**config.mk**
```make
export PLATFORM = ihp-sg13g2
export DESIGN_NAME = pll_lock_reset_gen_flat
export DESIGN_NICKNAME = d
export VERILOG_FILES = /design/src/rtl/pll_lock_reset_gen_pkg.sv /design/src/rtl/pll_lock_reset_gen_if.sv /design/src/rtl/pll_lock_reset_gen_sync_bit.sv /design/src/rtl/pll_lock_reset_gen.sv /design/src/flat_wrapper.sv
export SDC_FILE = /design/constraint.sdc
export NUM_CORES = 1
export LEC_CHECK = 0
export ABC_AREA = 0
export CAP_MARGIN = 20
export CORE_AREA = 20 20 104 91
export CTS_CLUSTER_DIAMETER = 120
export DETAILED_ROUTE_END_ITERATION = 10
export DIE_AREA = 0 0 124 111
export DONT_BUFFER_PORTS = 1
export PLACE_DENSITY = 0.79
export SLEW_MARGIN = 10
export SYNTH_ARGS = -nofsm -noshare
export SYNTH_HDL_FRONTEND = slang
export SYNTH_SLANG_ARGS = --single-unit
export TNS_END_PERCENT = 50
```
**constraint.sdc**
```tcl
create_clock -name SYSCLK -period 1.2 [get_ports SYSCLK]
set_input_delay 0.06 -clock SYSCLK [delete_from_list [all_inputs] [get_ports SYSCLK]]
set_output_delay 0.06 -clock SYSCLK [all_outputs]
set_load 0.05 [all_outputs]
```
**src/rtl/pll_lock_reset_gen_pkg.sv**
```systemverilog
// Shared state encoding and sizing helper for the PLL lock-qualified reset generator.
package pll_lock_reset_gen_pkg;

    typedef enum logic [1:0] {
        ST_WAIT_LOCK = 2'b00,
        ST_STABILIZE = 2'b01,
        ST_RELEASE   = 2'b10,
        ST_RUN       = 2'b11
    } state_e;

    // Counter width able to hold 0..n-1, never narrower than one bit.
    function automatic int unsigned cnt_width(input int unsigned n);
        return (n <= 1) ? 1 : $clog2(n);
    endfunction

endpackage

```
**src/rtl/pll_lock_reset_gen_if.sv**
```systemverilog
// Lock input, status clear and staged reset/status outputs of pll_lock_reset_gen.
interface pll_lock_reset_gen_if #(
    parameter int unsigned NUM_RST_OUT = 3,
    parameter int unsigned LOSS_CNT_W  = 8
);
    logic                   PLL_LOCK;
    logic                   CLR_STATUS;
    logic [NUM_RST_OUT-1:0] FABRIC_RESET_N;
    logic                   READY;
    logic                   LOCK_LOST_STICKY;
    logic [LOSS_CNT_W-1:0]  LOCK_LOSS_COUNT;
    logic [1:0]             STATE;

    modport master (
        output PLL_LOCK, CLR_STATUS,
        input  FABRIC_RESET_N, READY, LOCK_LOST_STICKY, LOCK_LOSS_COUNT, STATE
    );

    modport slave (
        input  PLL_LOCK, CLR_STATUS,
        output FABRIC_RESET_N, READY, LOCK_LOST_STICKY, LOCK_LOSS_COUNT, STATE
    );
endinterface

```
**src/rtl/pll_lock_reset_gen_sync_bit.sv**
```systemverilog
// Multi-flop synchronizer for a single asynchronous status bit, cleared by the async reset.
module pll_lock_reset_gen_sync_bit #(
    parameter int unsigned SYNC_STAGES = 2
) (
    input  logic clk,
    input  logic rst_n,
    input  logic d,
    output logic q
);
    logic [SYNC_STAGES-1:0] sync_q;
    logic [SYNC_STAGES-1:0] sync_d;

    always_comb sync_d = {sync_q[SYNC_STAGES-2:0], d};

    always_ff @(posedge clk or negedge rst_n) begin
        if (!rst_n) sync_q <= '0;
        else        sync_q <= sync_d;
    end

    assign q = sync_q[SYNC_STAGES-1];
endmodule

```
**src/rtl/pll_lock_reset_gen.sv**
```systemverilog
// Holds fabric domains in reset until PLL lock is stable, releases them in order,
// and drops all of them on any lock loss while counting loss events.
module pll_lock_reset_gen
    import pll_lock_reset_gen_pkg::*;
#(
    parameter int unsigned SYNC_STAGES        = 2,
    parameter int unsigned LOCK_STABLE_CYCLES = 1024,
    parameter int unsigned RST_STAGE_GAP      = 16,
    parameter int unsigned NUM_RST_OUT        = 3,
    parameter int unsigned LOSS_CNT_W         = 8
) (
    input  logic              SYSCLK,
    input  logic              NSYSRESET,
    pll_lock_reset_gen_if.slave bus
);
    localparam int unsigned STAB_W = cnt_width(LOCK_STABLE_CYCLES);
    localparam int unsigned GAP_W  = cnt_width(RST_STAGE_GAP);
    localparam int unsigned IDX_W  = cnt_width(NUM_RST_OUT);

    localparam logic [STAB_W-1:0]     STAB_LAST = STAB_W'(LOCK_STABLE_CYCLES - 1);
    localparam logic [GAP_W-1:0]      GAP_LAST  = GAP_W'(RST_STAGE_GAP - 1);
    localparam logic [IDX_W-1:0]      IDX_LAST  = IDX_W'(NUM_RST_OUT - 1);
    localparam logic [LOSS_CNT_W-1:0] CNT_MAX   = '1;

    logic lock_sync;

    pll_lock_reset_gen_sync_bit #(
        .SYNC_STAGES(SYNC_STAGES)
    ) u_lock_sync (
        .clk   (SYSCLK),
        .rst_n (NSYSRESET),
        .d     (bus.PLL_LOCK),
        .q     (lock_sync)
    );

    state_e                 state_q, state_d;
    logic [STAB_W-1:0]      stab_cnt_q, stab_cnt_d;
    logic [GAP_W-1:0]       gap_cnt_q, gap_cnt_d;
    logic [IDX_W-1:0]       idx_q, idx_d;
    logic [NUM_RST_OUT-1:0] fabric_rst_n_q, fabric_rst_n_d;
    logic                   ready_q, ready_d;
    logic                   sticky_q, sticky_d;
    logic [LOSS_CNT_W-1:0]  loss_cnt_q, loss_cnt_d;
    logic                   lock_lost;

    always_ff @(posedge SYSCLK or negedge NSYSRESET) begin
        if (!NSYSRESET) begin
            state_q        <= ST_WAIT_LOCK;
            stab_cnt_q     <= '0;
            gap_cnt_q      <= '0;
            idx_q          <= '0;
            fabric_rst_n_q <= '0;
            ready_q        <= 1'b0;
            sticky_q       <= 1'b0;
            loss_cnt_q     <= '0;
        end else begin
            state_q        <= state_d;
            stab_cnt_q     <= stab_cnt_d;
            gap_cnt_q      <= gap_cnt_d;
            idx_q          <= idx_d;
            fabric_rst_n_q <= fabric_rst_n_d;
            ready_q        <= ready_d;
            sticky_q       <= sticky_d;
            loss_cnt_q     <= loss_cnt_d;
        end
    end

    always_comb begin
        state_d    = state_q;
        stab_cnt_d = stab_cnt_q;
        gap_cnt_d  = gap_cnt_q;
        idx_d      = idx_q;
        case (state_q)
            ST_WAIT_LOCK: begin
                if (lock_sync) begin
                    state_d    = ST_STABILIZE;
                    stab_cnt_d = '0;
                end
            end
            ST_STABILIZE: begin
                if (!lock_sync) begin
                    state_d = ST_WAIT_LOCK;
                end else if (stab_cnt_q == STAB_LAST) begin
                    state_d   = ST_RELEASE;
                    gap_cnt_d = '0;
                    idx_d     = '0;
                end else begin
                    stab_cnt_d = stab_cnt_q + 1'b1;
                end
            end
            ST_RELEASE: begin
                // gap_cnt==0 marks a release edge; reloading with GAP-1 spaces releases GAP apart
                if (!lock_sync) begin
                    state_d = ST_WAIT_LOCK;
                end else if (gap_cnt_q == '0) begin
                    gap_cnt_d = GAP_LAST;
                    idx_d     = idx_q + 1'b1;
                    if (idx_q == IDX_LAST) state_d = ST_RUN;
                end else begin
                    gap_cnt_d = gap_cnt_q - 1'b1;
                end
            end
            ST_RUN: begin
                if (!lock_sync) state_d = ST_WAIT_LOCK;
            end
            default: state_d = ST_WAIT_LOCK;
        endcase
    end

    always_comb begin
        fabric_rst_n_d = fabric_rst_n_q;
        ready_d        = ready_q;
        sticky_d       = sticky_q;
        loss_cnt_d     = loss_cnt_q;
        lock_lost      = 1'b0;
        case (state_q)
            ST_RELEASE: begin
                if (!lock_sync) begin
                    lock_lost = 1'b1;
                end else if (gap_cnt_q == '0) begin
                    fabric_rst_n_d = fabric_rst_n_q | (NUM_RST_OUT'(1) << idx_q);
                    ready_d        = (idx_q == IDX_LAST);
                end
            end
            ST_RUN: begin
                if (!lock_sync) lock_lost = 1'b1;
            end
            default: begin
                fabric_rst_n_d = '0;
                ready_d        = 1'b0;
            end
        endcase
        if (lock_lost) begin
            fabric_rst_n_d = '0;
            ready_d        = 1'b0;
        end
        // Clear first so a coincident loss is still recorded as the first event
        if (bus.CLR_STATUS) begin
            sticky_d   = 1'b0;
            loss_cnt_d = '0;
        end
        if (lock_lost) begin
            sticky_d = 1'b1;
            if (loss_cnt_d != CNT_MAX) loss_cnt_d = loss_cnt_d + 1'b1;
        end
    end

    assign bus.FABRIC_RESET_N   = fabric_rst_n_q;
    assign bus.READY            = ready_q;
    assign bus.LOCK_LOST_STICKY = sticky_q;
    assign bus.LOCK_LOSS_COUNT  = loss_cnt_q;
    assign bus.STATE            = state_q;
endmodule

```
**src/flat_wrapper.sv**
```systemverilog
// flat-port wrapper written by rule: the top's interface ports become plain ports
module pll_lock_reset_gen_flat import pll_lock_reset_gen_pkg::*;
#(
    parameter int unsigned SYNC_STAGES        = 2,
    parameter int unsigned LOCK_STABLE_CYCLES = 1024,
    parameter int unsigned RST_STAGE_GAP      = 16,
    parameter int unsigned NUM_RST_OUT        = 3,
    parameter int unsigned LOSS_CNT_W         = 8
)
  (SYSCLK, NSYSRESET, bus_PLL_LOCK, bus_CLR_STATUS, bus_FABRIC_RESET_N, bus_READY, bus_LOCK_LOST_STICKY, bus_LOCK_LOSS_COUNT, bus_STATE);
  pll_lock_reset_gen_if #(.NUM_RST_OUT(NUM_RST_OUT), .LOSS_CNT_W(LOSS_CNT_W)) bus_i ();
  input  logic SYSCLK;
  input  logic NSYSRESET;
  input wire logic [$bits(bus_i.PLL_LOCK)-1:0] bus_PLL_LOCK;
  input wire logic [$bits(bus_i.CLR_STATUS)-1:0] bus_CLR_STATUS;
  output wire logic [$bits(bus_i.FABRIC_RESET_N)-1:0] bus_FABRIC_RESET_N;
  output wire logic [$bits(bus_i.READY)-1:0] bus_READY;
  output wire logic [$bits(bus_i.LOCK_LOST_STICKY)-1:0] bus_LOCK_LOST_STICKY;
  output wire logic [$bits(bus_i.LOCK_LOSS_COUNT)-1:0] bus_LOCK_LOSS_COUNT;
  output wire logic [$bits(bus_i.STATE)-1:0] bus_STATE;
  assign bus_i.PLL_LOCK = bus_PLL_LOCK;
  assign bus_i.CLR_STATUS = bus_CLR_STATUS;
  assign bus_FABRIC_RESET_N = bus_i.FABRIC_RESET_N;
  assign bus_READY = bus_i.READY;
  assign bus_LOCK_LOST_STICKY = bus_i.LOCK_LOST_STICKY;
  assign bus_LOCK_LOSS_COUNT = bus_i.LOCK_LOSS_COUNT;
  assign bus_STATE = bus_i.STATE;
  pll_lock_reset_gen #(.SYNC_STAGES(SYNC_STAGES), .LOCK_STABLE_CYCLES(LOCK_STABLE_CYCLES), .RST_STAGE_GAP(RST_STAGE_GAP), .NUM_RST_OUT(NUM_RST_OUT), .LOSS_CNT_W(LOSS_CNT_W)) u_core (.SYSCLK(SYSCLK), .NSYSRESET(NSYSRESET), .bus(bus_i));
endmodule
```
==> impl_metrics.yaml, run 1 <==
run_status:
  status: "finished clean"
drt:
  maxUsedRoutingLayer: "Metal4"
  via_per_inst: 6.57
  ant_nets: 0
  dr.pass1.iters: 4
  routed_wirelength_mm: 5.13
  wire_per_inst_um: 24.0
  drcViolationCount: 0
  routed-wl-metal3_mm: 2.17
  vias: 1406
  wl_metal4_um: 240
  drt_iter0_drc: 146
  routedLengthmetal2_mm: 2.72
place:
  dp_hpwl_mm: 3.69
  routabilityCongestion: 0.490
  io_buffers: 0
  dp.cells: 187
  pre_cts_slack_ps: 53.0
synth:
  syn_area_per_cell_um2: 17.2
  netlist_instances: 175
  yosysMostFrequentCell: "dfrbpq_1"
  seq_area_frac_synth_pct: 53.7
  synth_top_area_share_pct: 53.7
  synth_area_leaders: "dfrbpq_1 (54%), nand3_1 (3.9%), o21ai_1 (3.9%)"
  synth_fp_nets: 179
  synth_flop_cell: "dfrbpq_1"
  ys_seq_elements: 33
  synth_common_cells: "dfrbpq_1 (33), nand3_1 (13), nor2_1 (13), o21ai_1 (13)"
  synth_cell_types: 28
  syn-cell-area_um2: 3010
  yosysTopAreaCell: "dfrbpq_1"
  ys_warn_count: 1
hold_path:
  min_to: "u_core.bus.LOCK_LOSS_COUNT[0]"
  min_path_type: "input port to flop"
  hold_path_depth: 3
  hold_start: "bus_CLR_STATUS"
critical_path:
  r2r-end: "u_core.gap_cnt_q[2]"
  ff2ff_path_depth: 4
  regToRegSetupSlack_ps: 80
  timing.critical_path.required_ps: 1300
  setup.worst_path.start_class: "flop"
  cp-end-kind: "flop"
  path_class: "flop to flop"
  path_buf_inv: 0
  cp_max_fo: 7
  timing.rr.start: "u_core.stab_cnt_q[3]"
  crit_family: "simple AND/OR/NAND/NOR gates"
  cpPeakStageDelay_ps: 270
  arrival_ps: 1220
  cp_cell_sequence: "nand4_1, nor4_1, o21ai_1, a21o_1"
  cp_num_cells: 4
  critPathSlowestCell: "nor4_1"
clocking:
  cts_sinks: 33
  clk_latency_ps: 210
  cts_resized: 0
  htreeDepth: 3
  cts_made_buffers: 9
  clockBufferDepth: 2
  cts_tree: "built"
  clk_pin_slew_ps: 40
  root_buffer: "buf_4"
sta:
  fin_crit_sh_pct: 93.1
  fmax_mhz: 895
  post-route-min-period_ps: 1120
  relSlewSlack_pct: 88.1
  drv_slew: 0
  rsz0062_at_grt: "false"
  fanout_violations: 0
  tightest_slew_ps: 298
  skew_ps: 6.90
  fin_ws_ps: 82.9
  hold_viol: 0
  setup_violations: 0
  setup-tns-final_ps: 0
  timing.hold.ws_ps: 24.4
die:
  ioPinCount: 19
  nWellTaps: 0
  die_x_um: 124
  die_y_um: 111
  initial_core_util_pct: 53.0
  die_area_um2: 13800
  core_um2: 5680
  num_rows: 18
final_layout:
  nNetsFinal: 213
  drive_gt1_share_pct: 7.01
  antennaDiodeCount: 0
  stdcell_count: 214
  fin_util_pct: 59.2
  n_fill_cell: 289
  area_growth_pct: 11.8
  multiInputGateArea_um2: 1260
  regArea_um2: 1620
power_and_ir_drop:
  max-vdd-ir-drop_mv: 5.63
  power.density_nw_per_um2: 637
  leakage_uw: 0.161
global_routing:
  antenna_found_initial: 0
  track_usage_pct: 5.14
  grt-ovfl-total: 0
  grt_pass1_wl_mm: 7.97
  grt_pass1_vias: 1276
  grt_max_degree: 34
run:
  drv_cap: 0
## cell usage in the layout (no fill, tap or decap), types with 9 or more instances in the layout
cell type  Yosys  routed
o21ai_1       13      13
buf_1          3      21
nor3_1        12      12
buf_4          0      11
nand2_1        9       9
nand3_1       13      13
nor2_1        13      13
dfrbpq_1      33      33
a21oi_1        9       9
nor2b_1       10      10
inv_1         12      19
## final cells by class
cell class / count / share of cell area (%)
Timing Repair Buffer: 28 / 7.60
Sequential cell: 33 / 48.0
Clock buffer: 9 / 3.88
Inverter: 12 / 1.94
Clock inverter: 7 / 1.13
Multi-Input combinational cell: 125 / 37.4
## worst max-delay path by stage
stage	end	start	slack, ps
floorplan	u_core.bus.LOCK_LOSS_COUNT[1]	u_core.bus.STATE[1]	20
global placement	u_core.gap_cnt_q[2]	u_core.stab_cnt_q[4]	110
detailed placement	u_core.bus.LOCK_LOSS_COUNT[5]	u_core.u_lock_sync.sync_q[1]	50
CTS	u_core.stab_cnt_q[0]	NSYSRESET	40
global route	u_core.gap_cnt_q[2]	u_core.stab_cnt_q[4]	10
finish	u_core.gap_cnt_q[2]	u_core.stab_cnt_q[3]	80
## cells by family (layout without fill, tap and decap cells)
kind of cell	count (synthesis)	in the layout	share of synthesized area, %
muxes	3	3	1.81
and+or+nand+nor	86	86	27.1
xor gates and xnor gates	8	8	3.86
DFF	33	33	53.7
buffers and inverters	17	56	4.46
AOI/OAI and AO/OA	28	28	9.10
## repair_timing
item,4_1_cts,5_1_grt
endpoints found under the setup margin,0,9
hold endpoints to repair,41,1
hold buffers,3,1
setup buffers,0,2
## worst reg2reg max path: cells and delay by family, from the launching register on
family	cells	stage delay (ps)
flip-flops	1	240
AND/OR/NAND/NOR	2	500
AO/OA/AOI/OAI	2	260
## metrics by stage
step	area [µm²]	power [µW]
after floorplan	3010	1580
after global placement	3070	1580
after detailed placement	3070	1590
after CTS	3280	2150
after global routing	3370	2210
final	3370	2140
## flip-flops by register name, summed over array words and instances (netlist names)
name,count
u_core.bus.FABRIC_RESET_N,3
u_core.bus.LOCK_LOSS_COUNT,8
u_core.bus.LOCK_LOST_STICKY,1
u_core.bus.READY,1
u_core.bus.STATE,2
u_core.gap_cnt_q,4
u_core.idx_q,2
u_core.stab_cnt_q,10
u_core.u_lock_sync.sync_q,2
## report_power, final
part	switching [µW]	total (µW)	internal, µW
logic	43.8	72.6	28.8
clock network	253	545	292
registers	17.6	1530	1510
## metal layers
metal | track usage, % | up-vias
Metal4 | 0 | 0
Metal2 | 13.6 | 641
Metal1 | - | 720
Metal3 | 7.78 | 45
Metal5 | 0 | -
Note: power is estimated with default switching activity, not from simulation.
==> inputs of run 2 (changes only) <==
- REMOVE_ABC_BUFFERS: unset -> 1
==> impl_metrics.yaml, run 2 (synthesis gave the netlist of run 1 again) <==
power_and_ir_drop:
  p_seq_share_pct: 71.1
  power_uw: 2140
  p_sw_uw: 315
  max-vdd-ir-drop_mv: 4.59
  leakage_uw: 0.160
  comb_power_share_pct: 3.5
  sw_frac_of_total_pct: 14.7
  intPower_uw: 1830
  clockPowerShare_pct: 25.4
  power.density_nw_per_um2: 636
drt:
  drt_iter0_drc: 83
  vias: 1345
  ant_nets: 0
  drcViolationCount: 0
  via_per_inst: 6.23
  dr.pass1.iters: 4
  wire_per_inst_um: 23.7
  routed_wirelength_mm: 5.11
sta:
  tightest_slew_ps: 286
  skew_ps: 3.23
  fmax_mhz: 903
  rsz0062_at_grt: "true"
  fanout_violations: 0
  setup_violations: 0
  relSlewSlack_pct: 88.6
  setup-tns-final_ps: 0
  post-route-min-period_ps: 1110
  fin_crit_sh_pct: 92.3
  hold_viol: 0
  drv_slew: 0
critical_path:
  cpPeakStageDelay_ps: 210
  timing.critical_path.required_ps: 1300
  critPathSlowestCell: "nor2_1"
  cp-end-kind: "flop"
  setup.worst_path.start_class: "flop"
  cp_cell_sequence: "buf_2, nand2b_1, nor2_1, nand4_1, mux2_1"
  cp_max_fo: 7
  arrival_ps: 1210
  path_class: "flop to flop"
  ff2ff_path_depth: 5
final_layout:
  area_growth_pct: 12.1
  largest_reg_flops: 10
  nNetsFinal: 215
  mostFrequentLayoutCell: "dfrbpq_1"
  regMostFlops: "u_core.stab_cnt_q"
  layout_common_cells: "dfrbpq_1 (33), buf_1 (24), inv_1 (19)"
  antennaDiodeCount: 0
  stdcell_count: 216
  drive_gt1_share_pct: 6.48
die:
  nWellTaps: 0
  core_um2: 5680
  die_y_um: 111
  die_x_um: 124
  ioPinCount: 19
  num_rows: 18
  initial_core_util_pct: 53.0
  die_area_um2: 13800
clocking:
  clk_pin_slew_ps: 40
  cts_made_buffers: 9
  clockBufferDepth: 2
  cts_tree: "built"
  htreeDepth: 3
  clk_latency_ps: 220
  root_buffer: "buf_4"
  cts_sinks: 33
  cts_resized: 0
place:
  dp_hpwl_mm: 3.80
  routabilityCongestion: 0.476
  dp.cells: 190
  io_buffers: 0
global_routing:
  antenna_found_initial: 0
  track_usage_pct: 5.27
  grt_max_degree: 34
  grt_pass1_vias: 1371
  grt_pass1_wl_mm: 8.24
  grt-ovfl-total: 0
hold_path:
  hold_path_depth: 3
  min_path_type: "input port to flop"
run_status:
  status: "finished clean"
run:
  drv_cap: 0
==> run 2: cell count changes in the layout (fill, tap and decap cells not counted) <==
cell	previous run	this run
buf_4	11	10
buf_1	21	24
==> run 2: metal layers <==
layer / wire [µm] / track usage (%) / share of wire [%]
Metal5: 0 / 0 / 0
Metal4: 176 / 0 / 3.4
Metal3: 2220 / 8.11 / 43
Metal2: 2710 / 13.7 / 53
==> run 2: path summary, 6_finish.rpt <==
check | startpoint | end | slack (ps)
worst max-delay path | u_core.bus.STATE[1] | u_core.stab_cnt_q[5] | 90
worst min register to register | u_core.u_lock_sync.sync_q[0] | u_core.u_lock_sync.sync_q[1] | 200
worst min-delay path | bus_CLR_STATUS | u_core.bus.LOCK_LOSS_COUNT[0] | 20
worst max register to register | u_core.bus.STATE[1] | u_core.stab_cnt_q[5] | 90
min in group asynchronous | NSYSRESET | u_core.idx_q[1] | 460
max in group asynchronous | NSYSRESET | u_core.stab_cnt_q[0] | 190
==> run 2: per-stage QoR <==
step                worst slack (ps)  area [µm²]  utilization [%]  hold WS, ps
floorplan                       10.6        2940                -         92.2
detailed placement              85.5        3090             54.3         92.6
global placement                 157        3090             54.3         92.6
global route                   -6.53        3370             59.4        0.761
CTS                             54.3        3310             58.2         1.55
finish                          92.6        3370             59.4         23.5
==> run 2: timing repair <==
action / in CTS / in global routing
setup buffers: 0 / 1
endpoints found under the setup margin: 0 / 7
hold endpoints to repair: 41 / 1
hold buffers: 3 / 1
==> run 2: area by class of cell <==
type	instances	area (µm²)
flip-flops and latches	33	1620
repair buffers	30	263
clock buffers	9	131
fillers	296	2310
inverters	12	65.3
multi-input cells	125	1260
clock inverters	7	38.1
==> run 2: power by group through the flow <==
stage	clock network, µW	registers, µW	logic, µW
floorplan	0	1540	28.7
global placement	0	1540	45.1
detailed placement	0	1540	47.6
CTS	568	1520	68.8
global route	610	1520	82.3
finish	546	1520	74.3
==> run 2: critical path: cells and delay by family (launching register included) <==
family,cells,cell delay (ps)
AND/OR/NAND/NOR,3,540
flip-flops,1,190
multiplexers,1,160
buffers and inverters,1,110
